<file path="config.mk">
export PLATFORM = asap7
export DESIGN_NAME = data_req_ctrl_flat
export DESIGN_NICKNAME = d
export VERILOG_FILES = /design/src/rtl/data_req_ctrl_pkg.sv /design/src/rtl/data_req_ctrl_if.sv /design/src/rtl/data_req_ctrl_req_size_enc.sv /design/src/rtl/data_req_ctrl.sv /design/src/flat_wrapper.sv
export SDC_FILE = /design/constraint.sdc
export NUM_CORES = 1
export LEC_CHECK = 0
export ABC_AREA = 1
export BUFFER_PORTS_ARGS = -buffer_cell BUFx4_ASAP7_75t_R
export CAP_MARGIN = 25
export CELL_PAD_IN_SITES_DETAIL_PLACEMENT = 1
export CELL_PAD_IN_SITES_GLOBAL_PLACEMENT = 1
export CORE_ASPECT_RATIO = 2
export CORE_UTILIZATION = 39
export CORNER = BC
export DETAILED_ROUTE_END_ITERATION = 6
export PLACE_DENSITY_LB_ADDON = 0.1
export SLEW_MARGIN = 20
export SYNTH_ARGS = -nofsm -noshare
export SYNTH_HDL_FRONTEND = slang
export SYNTH_SLANG_ARGS = --single-unit
</file>
<file path="constraint.sdc">
# times in ps, capacitances in fF
create_clock -name clk -period 265 [get_ports clk]
set_clock_uncertainty 15 [all_clocks]
set_input_delay 26.5 -clock clk [delete_from_list [all_inputs] [get_ports clk]]
set_output_delay 26.5 -clock clk [all_outputs]
set_load 1 [all_outputs]
</file>
<file path="src/rtl/data_req_ctrl_pkg.sv">
// Shared definitions for the data-side memory request controller:
// FSM encodings, bus size codes and the exception-vector width.
package data_req_ctrl_pkg;

    localparam int EXC_VEC_W = 5;

    typedef enum logic [2:0] {
        ST_IDLE  = 3'd0,
        ST_REQ   = 3'd1,
        ST_WAIT  = 3'd2,
        ST_DONE  = 3'd3,
        ST_DRAIN = 3'd4
    } state_t;

    localparam logic [1:0] SIZE_BYTE = 2'd0;
    localparam logic [1:0] SIZE_HALF = 2'd1;
    localparam logic [1:0] SIZE_WORD = 2'd2;

    // Only 1, 2 or 4 enabled bytes ever arrive from the pipeline.
    function automatic logic [1:0] be_to_size(input logic [3:0] be);
        logic [2:0] n;
        n = {2'b0, be[0]} + {2'b0, be[1]} + {2'b0, be[2]} + {2'b0, be[3]};
        case (n)
            3'd2:    be_to_size = SIZE_HALF;
            3'd4:    be_to_size = SIZE_WORD;
            default: be_to_size = SIZE_BYTE;
        endcase
    endfunction

endpackage

</file>
<file path="src/rtl/data_req_ctrl_if.sv">
// Data-side SRAM-like bus: request channel plus address/data acknowledges.
interface data_req_ctrl_if;
    logic        data_req;
    logic        data_wr;
    logic [1:0]  data_size;
    logic [31:0] data_addr;
    logic [31:0] data_wdata;
    logic [3:0]  data_wstrb;
    logic        data_addr_ok;
    logic        data_data_ok;
    logic [31:0] data_rdata;

    modport master (
        output data_req, data_wr, data_size, data_addr, data_wdata, data_wstrb,
        input  data_addr_ok, data_data_ok, data_rdata
    );

    modport slave (
        input  data_req, data_wr, data_size, data_addr, data_wdata, data_wstrb,
        output data_addr_ok, data_data_ok, data_rdata
    );
endinterface

</file>
<file path="src/rtl/data_req_ctrl_req_size_enc.sv">
// Derives transfer size and direction from the EX-stage byte enables.
module req_size_enc
    import data_req_ctrl_pkg::*;
(
    input  logic [3:0] ren,
    input  logic [3:0] wen,
    output logic [1:0] size,
    output logic       wr
);

    assign wr   = |wen;
    assign size = be_to_size(wr ? wen : ren);

endmodule

</file>
<file path="src/rtl/data_req_ctrl.sv">
// Data memory request controller: issues one bus transaction per EX access,
// holds the pipeline while it is in flight and discards flushed responses.
//
// state | meaning
// IDLE  | no transaction; accept a new EX access
// REQ   | data_req asserted, waiting for data_addr_ok
// WAIT  | address accepted, waiting for data_data_ok
// DONE  | response taken, waiting for the pipeline to advance
// DRAIN | flushed transaction, swallowing its response
module data_req_ctrl
    import data_req_ctrl_pkg::*;
(
    input  logic                   clk,
    input  logic                   resetn,
    input  logic                   ex_data_en,
    input  logic [3:0]             ex_data_ren,
    input  logic [3:0]             ex_data_wen,
    input  logic [31:0]            ex_addr,
    input  logic [31:0]            ex_wdata,
    input  logic                   flush,
    input  logic                   pipe_stall,
    output logic                   stall_req,
    output logic [31:0]            mem_rdata,
    output logic                   mem_rdata_valid,
    data_req_ctrl_if.master        bus
);

    state_t     state;
    logic       kill;
    logic [1:0] enc_size;
    logic       enc_wr;

    req_size_enc u_size_enc (
        .ren  (ex_data_ren),
        .wen  (ex_data_wen),
        .size (enc_size),
        .wr   (enc_wr)
    );

    always_ff @(posedge clk or negedge resetn) begin
        if (!resetn) begin
            state           <= ST_IDLE;
            kill            <= 1'b0;
            bus.data_req    <= 1'b0;
            bus.data_wr     <= 1'b0;
            bus.data_size   <= SIZE_BYTE;
            bus.data_addr   <= '0;
            bus.data_wdata  <= '0;
            bus.data_wstrb  <= '0;
            mem_rdata       <= '0;
            mem_rdata_valid <= 1'b0;
        end else begin
            case (state)
                ST_IDLE: begin
                    if (ex_data_en && !flush) begin
                        state          <= ST_REQ;
                        kill           <= 1'b0;
                        bus.data_req   <= 1'b1;
                        bus.data_wr    <= enc_wr;
                        bus.data_size  <= enc_size;
                        bus.data_addr  <= ex_addr;
                        bus.data_wdata <= ex_wdata;
                        bus.data_wstrb <= ex_data_wen;
                    end
                end
                ST_REQ: begin
                    // The request cannot be withdrawn; a flush only marks it dead.
                    if (bus.data_addr_ok) begin
                        bus.data_req <= 1'b0;
                        kill         <= 1'b0;
                        state        <= (kill || flush) ? ST_DRAIN : ST_WAIT;
                    end else if (flush) begin
                        kill <= 1'b1;
                    end
                end
                ST_WAIT: begin
                    if (bus.data_data_ok) begin
                        if (flush) begin
                            state <= ST_IDLE;
                        end else begin
                            state <= ST_DONE;
                            if (!bus.data_wr) mem_rdata <= bus.data_rdata;
                        end
                    end else if (flush) begin
                        state <= ST_DRAIN;
                    end
                end
                ST_DONE: begin
                    if (flush || !pipe_stall) state <= ST_IDLE;
                end
                ST_DRAIN: begin
                    if (bus.data_data_ok) state <= ST_IDLE;
                end
                default: state <= ST_IDLE;
            endcase

            if (flush)
                mem_rdata_valid <= 1'b0;
            else if (state == ST_DONE && !pipe_stall)
                mem_rdata_valid <= !bus.data_wr;
            else if (!pipe_stall)
                mem_rdata_valid <= 1'b0;
        end
    end

    always_comb begin
        stall_req = 1'b0;
        case (state)
            ST_IDLE:  stall_req = ex_data_en && !flush;
            ST_REQ:   stall_req = kill ? ex_data_en : 1'b1;
            ST_WAIT:  stall_req = !bus.data_data_ok;
            ST_DONE:  stall_req = 1'b0;
            ST_DRAIN: stall_req = ex_data_en;
            default:  stall_req = 1'b0;
        endcase
    end

endmodule

</file>
<file path="src/flat_wrapper.sv">
// flat-port wrapper written by rule: the top's interface ports become plain ports
module data_req_ctrl_flat import data_req_ctrl_pkg::*;
  (clk, resetn, ex_data_en, ex_data_ren, ex_data_wen, ex_addr, ex_wdata, flush, pipe_stall, stall_req, mem_rdata, mem_rdata_valid, bus_data_req, bus_data_wr, bus_data_size, bus_data_addr, bus_data_wdata, bus_data_wstrb, bus_data_addr_ok, bus_data_data_ok, bus_data_rdata);
  data_req_ctrl_if bus_i ();
  input  logic clk;
  input  logic resetn;
  input  logic ex_data_en;
  input  logic [3:0] ex_data_ren;
  input  logic [3:0] ex_data_wen;
  input  logic [31:0] ex_addr;
  input  logic [31:0] ex_wdata;
  input  logic flush;
  input  logic pipe_stall;
  output logic stall_req;
  output logic [31:0] mem_rdata;
  output logic mem_rdata_valid;
  output wire logic [$bits(bus_i.data_req)-1:0] bus_data_req;
  output wire logic [$bits(bus_i.data_wr)-1:0] bus_data_wr;
  output wire logic [$bits(bus_i.data_size)-1:0] bus_data_size;
  output wire logic [$bits(bus_i.data_addr)-1:0] bus_data_addr;
  output wire logic [$bits(bus_i.data_wdata)-1:0] bus_data_wdata;
  output wire logic [$bits(bus_i.data_wstrb)-1:0] bus_data_wstrb;
  input wire logic [$bits(bus_i.data_addr_ok)-1:0] bus_data_addr_ok;
  input wire logic [$bits(bus_i.data_data_ok)-1:0] bus_data_data_ok;
  input wire logic [$bits(bus_i.data_rdata)-1:0] bus_data_rdata;
  assign bus_data_req = bus_i.data_req;
  assign bus_data_wr = bus_i.data_wr;
  assign bus_data_size = bus_i.data_size;
  assign bus_data_addr = bus_i.data_addr;
  assign bus_data_wdata = bus_i.data_wdata;
  assign bus_data_wstrb = bus_i.data_wstrb;
  assign bus_i.data_addr_ok = bus_data_addr_ok;
  assign bus_i.data_data_ok = bus_data_data_ok;
  assign bus_i.data_rdata = bus_data_rdata;
  data_req_ctrl u_core (.clk(clk), .resetn(resetn), .ex_data_en(ex_data_en), .ex_data_ren(ex_data_ren), .ex_data_wen(ex_data_wen), .ex_addr(ex_addr), .ex_wdata(ex_wdata), .flush(flush), .pipe_stall(pipe_stall), .stall_req(stall_req), .mem_rdata(mem_rdata), .mem_rdata_valid(mem_rdata_valid), .bus(bus_i));
endmodule
</file>
==> impl_metrics.tcl, run 1 <==
set metrics [dict create \
    synth_cells 520 \
    die_w_um 11.85 \
    max_slew_margin_pct 54.30 \
    crit_start "u_core.state[2]$_DFFE_PN0P_" \
    clk_latency_ps 51 \
    numCtsBuffers 9 \
    clk_path_buf_depth 2 \
    final_cell_mix "BUFx2, BUFx4, INVx1" \
    synthToLayoutAreaGrowth_pct 71.79 \
    die_area_um2 257.1 \
    post_dp_cell_area_um2 105.5 \
    cp.required_ps 224 \
    via_per_inst 5.687 \
    slowest_delay_ps 46 \
    clkTransAtPathRegs_ps 24 \
    drt_iter0_drc 177 \
    core_area_um2 190.0 \
    fmax_ghz 3.931 \
    post-route-period-util_pct 95.98 \
    cp-end-kind "primary output" \
    cts_htree_levels 3 \
    holdWs_ps 1.804 \
    seq_area_um2 41.32 \
    grt_usage_pct 10.98 \
    diodes 0 \
    yosysUniqueCellTypes 25 \
    firstDrtPassIters 4 \
    drt.antenna.violating_nets 0 \
    grt_max_degree 76 \
    finalSetupViolCount 0 \
    fillers 1584 \
    r2r_end "u_core.mem_rdata[30]$_DFFE_PN0P_" \
    worstHoldStart "bus_data_rdata[22]" \
    setup.worst_path.class "register to primary output" \
    io_buffers 216 \
    synth.yosys.seq_area_share_pct 54.61 \
    tightest_slew_ps 146.2 \
    nets 1261 \
    dpl.hpwl_mm 1.552 \
    startpoint_type "register" \
    gp_congestion 0.5493 \
    tns_ps 0 \
    run_status "finished clean" \
    row_count 72 \
    drc 0 \
    cpMaxStageDelayCell "DFFASRHQNx1" \
    grt_pass1_vias 6962 \
    slew_violations 0 \
    clkSinkCount 109 \
    arrival_ps 213 \
    hold_viol_final 0 \
    cts_tree "built" \
    r2r_cells 9 \
    io_pins 217 \
    hp-class "input port to register" \
    overflow 0 \
    initial_core_util_pct 39.82 \
    grt_pass1_wl_mm 3.579 \
    cp_cell_sequence "BUFx3 -> NAND2x2 -> NOR2x1 -> OA21x2 -> OR4x1 -> BUFx4" \
    routed_wl_mm 2.875 \
    syn_area_per_cell_um2 0.1455 \
    fin_crit_ps 254.4 \
    p_per_area_mw_per_mm2 27190 \
    syn_area_um2 75.67 \
    multi_input_area_um2 26.52 \
    wl_per_cell_um 2.215 \
    final_cell_area_um2 130.0 \
    drive_gt1_share_pct 53.90 \
    leakagePower_nw 70.00 \
    ff2ff_setup_slack_ps 19 \
    rsz0062_at_grt "no" \
    final_common_cell "BUFx2" \
    r2r-start "u_core.state[1]$_DFFE_PN0P_" \
    vias 7382 \
    synth_seq_cells 109 \
    maxCapViolCount 0 \
    cp_max_fo 4 \
    cp-endpoint "stall_req" \
    yosysWarnings 1 \
    ir_worst_vdd_mv 6.701 \
    die_h_um 21.70 \
    cts_root_buffer "BUFx4" \
]
-- cell families after synthesis --
| kind of cell | after synthesis | synth area share [%] |
|---|---|---|
| adder cells (fa/ha/maj) | 1 | 0.2697 |
| other | 1 | 0.05780 |
| AND/OR/NAND/NOR | 148 | 19.77 |
| AO/OA/AOI/OAI | 118 | 14.76 |
| buffers and inverters | 143 | 10.54 |
| flip-flops | 109 | 54.61 |
-- per-stage QoR --
stage               utilization, %  setup slack [ps]  cells  total power, mW
floorplan                        -             59.20    628            2.113
global placement             55.55             45.71    975            2.749
detailed placement           55.55             39.60    975            2.778
CTS                          64.18             1.474   1192            3.339
global route                 68.42             1.994   1298            3.645
finish                       68.42             10.64   1298            3.535
-- synthesized netlist by cell type --
cell | count | share of area (%)
AND2x2 | 3 | 0.35
NOR2x2 | 2 | 0.39
NAND3x1 | 3 | 0.64
DFFASRHQNx1 | 109 | 55
AOI21x1 | 6 | 0.92
NAND2x2 | 23 | 4.4
NOR2x1 | 83 | 9.6
BUFx2 | 7 | 0.67
OR4x1 | 2 | 0.27
NOR3x1 | 4 | 0.85
OA21x2 | 36 | 4.9
TIEHIx1 | 1 | 0.058
AO32x1 | 1 | 0.15
BUFx12f | 3 | 1.0
OAI21x1 | 4 | 0.62
NAND2x1 | 24 | 2.8
FAx1 | 1 | 0.27
OR2x2 | 2 | 0.23
AND4x1 | 1 | 0.13
BUFx6f | 3 | 0.58
AO21x1 | 71 | 8.2
BUFx3 | 12 | 1.4
AND3x1 | 1 | 0.12
INVx2 | 2 | 0.15
INVx1 | 116 | 6.7
-- sequential cells by signal (all words and copies together) (netlist names) --
register                cells
u_core.bus.data_addr       32
u_core.bus.data_req         1
u_core.bus.data_size        2
u_core.bus.data_wdata      32
u_core.bus.data_wr          1
u_core.bus.data_wstrb       4
u_core.kill                 1
u_core.mem_rdata           32
u_core.mem_rdata_valid      1
u_core.state                3
-- final cells by class --
type,count,area share (%)
Inverter,118,4.004
Tie cell,109,3.668
Clock buffer,9,0.7066
Tap cell,144,3.230
Sequential cell,109,31.79
Clock inverter,7,0.6169
Multi-Input combinational cell,267,20.40
Timing Repair Buffer,535,35.59
-- metal layers --
layer	wire length (um)	track usage (%)
M6	0	0
M5	127	3.993
M4	255	3.265
M7	0	0
M2	834	19.36
M3	1657	26.05
-- worst max-delay path, delay by kind of cell (launching register included) --
kind,cells,cell delay [ps]
simple gates,3,55
flops,1,46
buf+inv,2,42
compound gates,1,17
-- worst min path at each step --
| stage | slack [ps] | end | depth (start not counted) |
|---|---|---|---|
| 3_5_place_dp | 32 | u_core.bus.data_wdata[30]$_DFFE_PN0P_ | 2 |
| 4_1_cts | -24 | u_core.mem_rdata[15]$_DFFE_PN0P_ | 2 |
| 5_1_grt | -0.4 | u_core.mem_rdata[22]$_DFFE_PN0P_ | 4 |
| 2_1_floorplan | -5 | u_core.bus.data_addr[0]$_DFFE_PN0P_ | 0 |
| 3_3_place_gp | 31 | u_core.mem_rdata_valid$_DFFE_PN0P_ | 2 |
| 6_report | 2 | u_core.mem_rdata[22]$_DFFE_PN0P_ | 4 |
-- where the power goes --
part	total, mW	switching [mW]	internal (mW)
clock	0.325	0.226	0.0994
combinational	1.96	0.766	1.19
sequential	1.25	0.243	1.01
total	3.54	1.24	2.30
-- repair_timing --
item | CTS | global route
setup endpoints to repair | 1 | 1
hold endpoints to repair | 164 | 101
hold buffers | 199 | 102
pin swaps | 0 | 2
cloned | 0 | 0
resized for setup | 0 | 3
setup buffers | 2 | 4
No activity file was read; power rests on OpenSTA's default activity.
==> run 2, diff against run 1 <==
ABC_AREA = 0   (was 1)
SYNTH_HIERARCHICAL = 1   (was unset)
SYNTH_MINIMUM_KEEP_SIZE = 0   (was unset)
==> run 2 against run 1 <==
Compared with the run above:
- highest routed layer unchanged
- flip-flop and latch count stayed put
- design area is 6.0% lower
- global-route usage is 0.64 points higher
- the run now ends with hold timing unresolved
==> impl_metrics.tcl, run 2 <==
set metrics [dict create \
    drive_gt1_share_pct 50.56 \
    p_per_area_mw_per_mm2 24640 \
    synthToLayoutAreaGrowth_pct 63.05 \
    fmax_ghz 3.841 \
    multi_input_area_um2 25.17 \
    yosysUniqueCellTypes 29 \
    cts_htree_levels 3 \
    cp-end-kind "primary output" \
    synth_seq_cells 109 \
    wl_per_cell_um 2.053 \
    row_count 72 \
    gp_congestion 0.5738 \
    crit_buf_inv 2 \
    final_common_cell "BUFx2" \
    drt.antenna.violating_nets 0 \
    synth_cells 519 \
    die_area_um2 254.9 \
    seq_area_um2 41.32 \
    r2r-start "u_core/state[1]$_DFFE_PN0P_" \
    post_dp_cell_area_um2 103.9 \
    io_pins 217 \
    fin_util_pct 64.31 \
    critical-path-top-delay-family "flip-flops" \
    r2r_end "u_core/bus.data_wdata[17]$_DFFE_PN0P_" \
    leakagePower_nw 59.64 \
    ys_top_cells_by_count "INVx1, DFFASRHQNx1, NOR2x1" \
    syn_area_per_cell_um2 0.1444 \
    synth_area_leader_cell "DFFASRHQNx1" \
    arrival_ps 219 \
    vias 6938 \
    numCtsBuffers 9 \
    core_area_um2 190.0 \
    die_h_um 21.60 \
    synth-main-ff-cell "DFFASRHQNx1" \
    clk_latency_ps 50 \
    synth-async-reset-ratio_pct 100.0 \
    firstDrtPassIters 4 \
    cpMaxStageDelayCell "DFFASRHQNx1" \
    initial_core_util_pct 39.44 \
    hold_viol_final 1 \
    syn_area_um2 74.94 \
    slew_violations 0 \
    cp_cell_sequence "BUFx3 -> OA211x2 -> OA21x2 -> OR3x1 -> BUFx4" \
    r2r_cells 6 \
    drt_iter0_drc 202 \
    final_cell_mix "BUFx2, BUFx4, INVx1" \
    grt_usage_pct 11.62 \
    max_slew_margin_pct 58.20 \
    synth_area_leaders "DFFASRHQNx1, NOR2x1, INVx1" \
    tns_ps 0 \
    grt_pass1_wl_mm 3.703 \
    cts_root_buffer "BUFx4" \
    dpl.hpwl_mm 1.537 \
    cts_tree "built" \
    power_mw 3.011 \
    via_per_inst 5.724 \
    yosysWarnings 34 \
    clk_path_buf_depth 2 \
    cp_max_fo 7 \
    run_status "finished, violations left" \
    failed_checks "hold timing" \
    tightest_slew_ps 133.8 \
    ff2ff_setup_slack_ps 23 \
    drc 0 \
    fin_crit_ps 260.3 \
    die_w_um 11.80 \
    clkSinkCount 109 \
    nets 1175 \
    grt_pass1_vias 7113 \
    diodes 0 \
    finalSetupViolCount 0 \
    hp-class "input port to asynchronous set/reset pin" \
    fillers 1534 \
    setup.worst_path.class "register to primary output" \
    reg_top3 "u_core/bus.data_addr x32, u_core/bus.data_wdata x32, u_core/mem_rdata x32" \
    cp.required_ps 224 \
    final_cell_area_um2 122.2 \
    startpoint_type "register" \
    slowest_delay_ps 58 \
    io_buffers 216 \
    overflow 0 \
    holdWs_ps -0.2027 \
    clkTransAtPathRegs_ps 22 \
    synth_top_area_share_pct 55.14 \
    grt_max_degree 52 \
    routed_wl_mm 2.488 \
    post-route-period-util_pct 98.23 \
    ir_worst_vdd_mv 6.625 \
    yosysMostFrequentCell "INVx1" \
    synth.yosys.seq_area_share_pct 55.14 \
    maxCapViolCount 0 \
]
run 2: cell count changes after synthesis, moves of 6 or more:
cell	delta
AO21x2	+50
AND3x1	+38
OA21x2	-32
NAND2x2	-23
NAND2x1	-19
AO21x1	-14
BUFx6f	+9
NOR2x1	-8
AOI21x1	-6
run 2: worst min-delay path, cell delays in order:
cell and delay [ps]:
BUFx2 10, BUFx2 11, BUFx4 19, BUFx6f 20
run 2: final cells by class:
type / count / share of cell area, %
well taps: 144 / 3.436
multi-input cells: 263 / 20.59
tie cells: 109 / 3.902
repair buffers: 454 / 32.54
flip-flops and latches: 109 / 33.81
inverters: 118 / 4.224
clock buffers: 15 / 1.491
run 2: routing by layer:
layer | wire [um] | vias to the layer above | global-route usage [%]
M4 | 227 | 123 | 4.130
M2 | 773 | 3776 | 21.46
M1 | - | 2593 | -
M7 | 0 | - | 0
M3 | 1368 | 446 | 26.30
M6 | 0 | 0 | 0
M5 | 119 | 0 | 4.428
run 2: logic make-up (layout without fill, tap and decap cells):
kind of cell	after synthesis	after routing	share of synthesized area, %
buffers and inverters	146	587	11.25
DFF	109	109	55.14
AOI/OAI and AO/OA	126	126	17.22
other	1	109	0.05837
xor gates and xnor gates	2	2	0.4280
and+or+nand+nor	135	135	15.91
run 2: how the worst max path moves through the flow:
stage,start,end,slack [ps],depth (start not counted)
after detailed placement,u_core/state[1]$_DFFE_PN0P_,u_core/bus.data_wdata[28]$_DFFE_PN0P_,44,4
after global routing,u_core/state[1]$_DFFE_PN0P_,stall_req,-0.07,5
after CTS,u_core/state[1]$_DFFE_PN0P_,stall_req,5,5
final,u_core/state[1]$_DFFE_PN0P_,stall_req,5,5
after floorplan,u_core/state[1]$_DFFE_PN0P_,u_core/bus.data_addr[0]$_DFFE_PN0P_,87,6
after global placement,u_core/state[1]$_DFFE_PN0P_,u_core/bus.data_wdata[28]$_DFFE_PN0P_,52,4
run 2: report_power, final:
part	internal [mW]	switching, mW	leakage (nW)
combinational	0.921	0.601	46.0
sequential	0.931	0.192	12.2
clock	0.167	0.198	1.46
run 2: metrics by stage:
stage / instances / hold WS [ps] / worst slack, ps
after floorplan: 627 / -5.404 / 87.26
after detailed placement: 971 / 23.83 / 44.40
after global placement: 971 / 23.17 / 52.29
after global routing: 1212 / 0.09796 / -0.07380
after CTS: 1186 / -14.72 / 5.165
final: 1212 / -0.2027 / 4.681
run 2: timing repair:
item                                    in CTS  in global routing
endpoints found under the setup margin       1                  0
hold buffers                               199                 26
endpoints found under the hold margin      136                 20
gates resized for setup                      0                  0
setup buffers                                1                  0
==> run 3, diff against run 2 <==
REMOVE_ABC_BUFFERS = 1   (was unset)
==> run 3 against run 2 <==
Compared with the run above:
- the run now ends clean
- cell count is 1.1% higher
- sequential share of layout area down 0.31 points
- clock power increased by 3%
- register-to-register slack lost 4 ps
- critical path depth is 2 lower
- die area unchanged
- non-clock buffer count up 12
- worst setup slack better by 8.5 ps
- utilization increased by 0.59 points
- clock-buffer cell count is 1 lower
- worst hold slack better by 2.4 ps
- total power grew 1.7%
- critical endpoint unchanged
- largest cell class unchanged
- highest routed layer unchanged
==> impl_metrics.tcl, run 3 (synthesis gave the netlist of run 2 again) <==
set metrics [dict create \
    r2r_cells 5 \
    slowest_delay_ps 65 \
    hold_end "u_core/bus.data_wdata[0]$_DFFE_PN0P_" \
    die_w_um 11.80 \
    startpoint_type "register" \
    numCtsBuffers 9 \
    drive_gt1_share_pct 51.25 \
    holdWs_ps 2.220 \
    drc 0 \
    grt_use_m3_pct 27.76 \
    hold_viol_final 0 \
    ff2ff_setup_slack_ps 19 \
    die_h_um 21.60 \
    clk_path_buf_depth 2 \
    row_count 72 \
    hp-class "input port to register" \
    via_per_inst 5.648 \
    power_mw 3.062 \
    reg_top3 "u_core/bus.data_addr x32, u_core/bus.data_wdata x32, u_core/mem_rdata x32" \
    final_cell_mix "BUFx2, BUFx4, INVx1" \
    grt_pass1_wl_mm 3.650 \
    grt_use_m2_pct 20.09 \
    cpMaxStageDelayCell "DFFASRHQNx1" \
    initial_core_util_pct 39.44 \
    r2r_end "u_core/bus.data_wdata[5]$_DFFE_PN0P_" \
    cts_tree "built" \
    wl_m2_um 745 \
    synthToLayoutAreaGrowth_pct 64.55 \
    r2r-start "u_core/state[2]$_DFFE_PN0P_" \
    pre_cts_ws_ps 49.83 \
    drt.antenna.violating_nets 0 \
    arrival_ps 210 \
    fin_cells 1225 \
    wl_per_cell_um 2.004 \
    io_pins 217 \
    worst_slack_ps 13.19 \
    run_status "finished clean" \
    dr_wl_m3_mm 1.396 \
    io_buffers 216 \
    dr_wl_m4_um 192 \
    ir_worst_vdd_mv 8.246 \
    nets 1187 \
    multi_input_area_um2 25.17 \
    fillers 1554 \
    grt_max_degree 66 \
    clkSinkCount 109 \
    cp-end-kind "primary output" \
    drt_iter0_drc 137 \
    die_area_um2 254.9 \
    core_area_um2 190.0 \
    cts_root_buffer "BUFx4" \
    grt_pass1_vias 7057 \
    diodes 0 \
    gp_congestion 0.5751 \
    rsz0062_at_grt "no" \
    post-route-period-util_pct 95.02 \
    crit_buf_inv 1 \
    fmax_ghz 3.971 \
    cts_htree_levels 3 \
    fin_crit_ps 251.8 \
    cp.required_ps 224 \
    grt_usage_pct 11.55 \
    placedCellCount 974 \
    tightest_slew_ps 194.7 \
    hold_path_depth 4 \
    final_common_cell "BUFx2" \
    dpl.hpwl_mm 1.583 \
    firstDrtPassIters 3 \
    maxCapViolCount 0 \
    max_slew_margin_pct 39.16 \
    grt_busiest_layer "M3" \
    cp_cell_sequence "AND4x2 -> OR3x1 -> BUFx4" \
    vias 6919 \
    seq_area_um2 41.32 \
    worstHoldStart "ex_wdata[0]" \
    slew_violations 0 \
    p_per_area_mw_per_mm2 24830 \
    cp_max_fo 15 \
    leakagePower_nw 60.58 \
    setup.worst_path.class "register to primary output" \
    routed_wl_mm 2.455 \
    clkTransAtPathRegs_ps 23 \
    finalSetupViolCount 0 \
    clk_latency_ps 51 \
    m4_usage_pct 3.636 \
    critical-path-top-delay-family "simple AND/OR/NAND/NOR gates" \
    overflow 0 \
]
-- run 3: how the worst max path moves through the flow --
stage                                     start                                     to  slack (ps)  depth (start not counted)
global route        u_core/state[2]$_DFFE_PN0P_                              stall_req           6                          3
global placement    u_core/state[2]$_DFFE_PN0P_  u_core/bus.data_wdata[27]$_DFFE_PN0P_          54                          3
CTS                 u_core/state[1]$_DFFE_PN0P_                              stall_req           6                          6
detailed placement  u_core/state[0]$_DFFE_PN0P_                              stall_req          50                          5
floorplan           u_core/state[1]$_DFFE_PN0P_    u_core/bus.data_addr[0]$_DFFE_PN0P_        -259                          3
finish              u_core/state[2]$_DFFE_PN0P_                              stall_req          13                          3
-- run 3: what timing repair did --
item | 4_1_cts | 5_1_grt
hold buffers | 199 | 35
endpoints found under the hold margin | 173 | 30
setup buffers | 1 | 0
cloned | 0 | 0
gates resized for setup | 0 | 1
setup endpoints to repair | 1 | 1
-- run 3: worst reg2reg max path: stages (launching register included) --
cell,delay [ps]
DFFASRHQNx1,65
AND4x2,57
BUFx6f,37
NOR2x1,35
AO21x1,19
BUFx2,15
-- run 3: layout make-up --
| cell class | instances | share of cell area, % |
|---|---|---|
| inverters | 118 | 4.197 |
| clock buffers | 14 | 1.466 |
| well taps | 144 | 3.405 |
| tie cells | 109 | 3.866 |
| repair buffers | 466 | 33.03 |
| flip-flops and latches | 109 | 33.51 |
| clock inverters | 2 | 0.1182 |
| multi-input cells | 263 | 20.41 |
-- run 3: report_power, final --
part / internal [mW] / switching, mW
logic: 0.956 / 0.609
registers: 0.931 / 0.190
clock network: 0.175 / 0.201
total: 2.06 / 1.00
-- run 3: layer usage --
layer	up-vias	part of all wire, %
M7	-	0
M6	0	0
M5	0	4.9
M4	131	7.8
M3	425	57
M2	3745	30
M1	2618	-
-- run 3: stage by stage --
stage | cell area, um^2 | setup TNS, ps | utilization, %
after global placement | 104.2 | 0 | 54.84
after global routing | 123.3 | 0 | 64.90
after floorplan | 76.40 | -20019 | -
after CTS | 120.8 | 0 | 63.55
final | 123.3 | 0 | 64.90
after detailed placement | 104.2 | 0 | 54.84
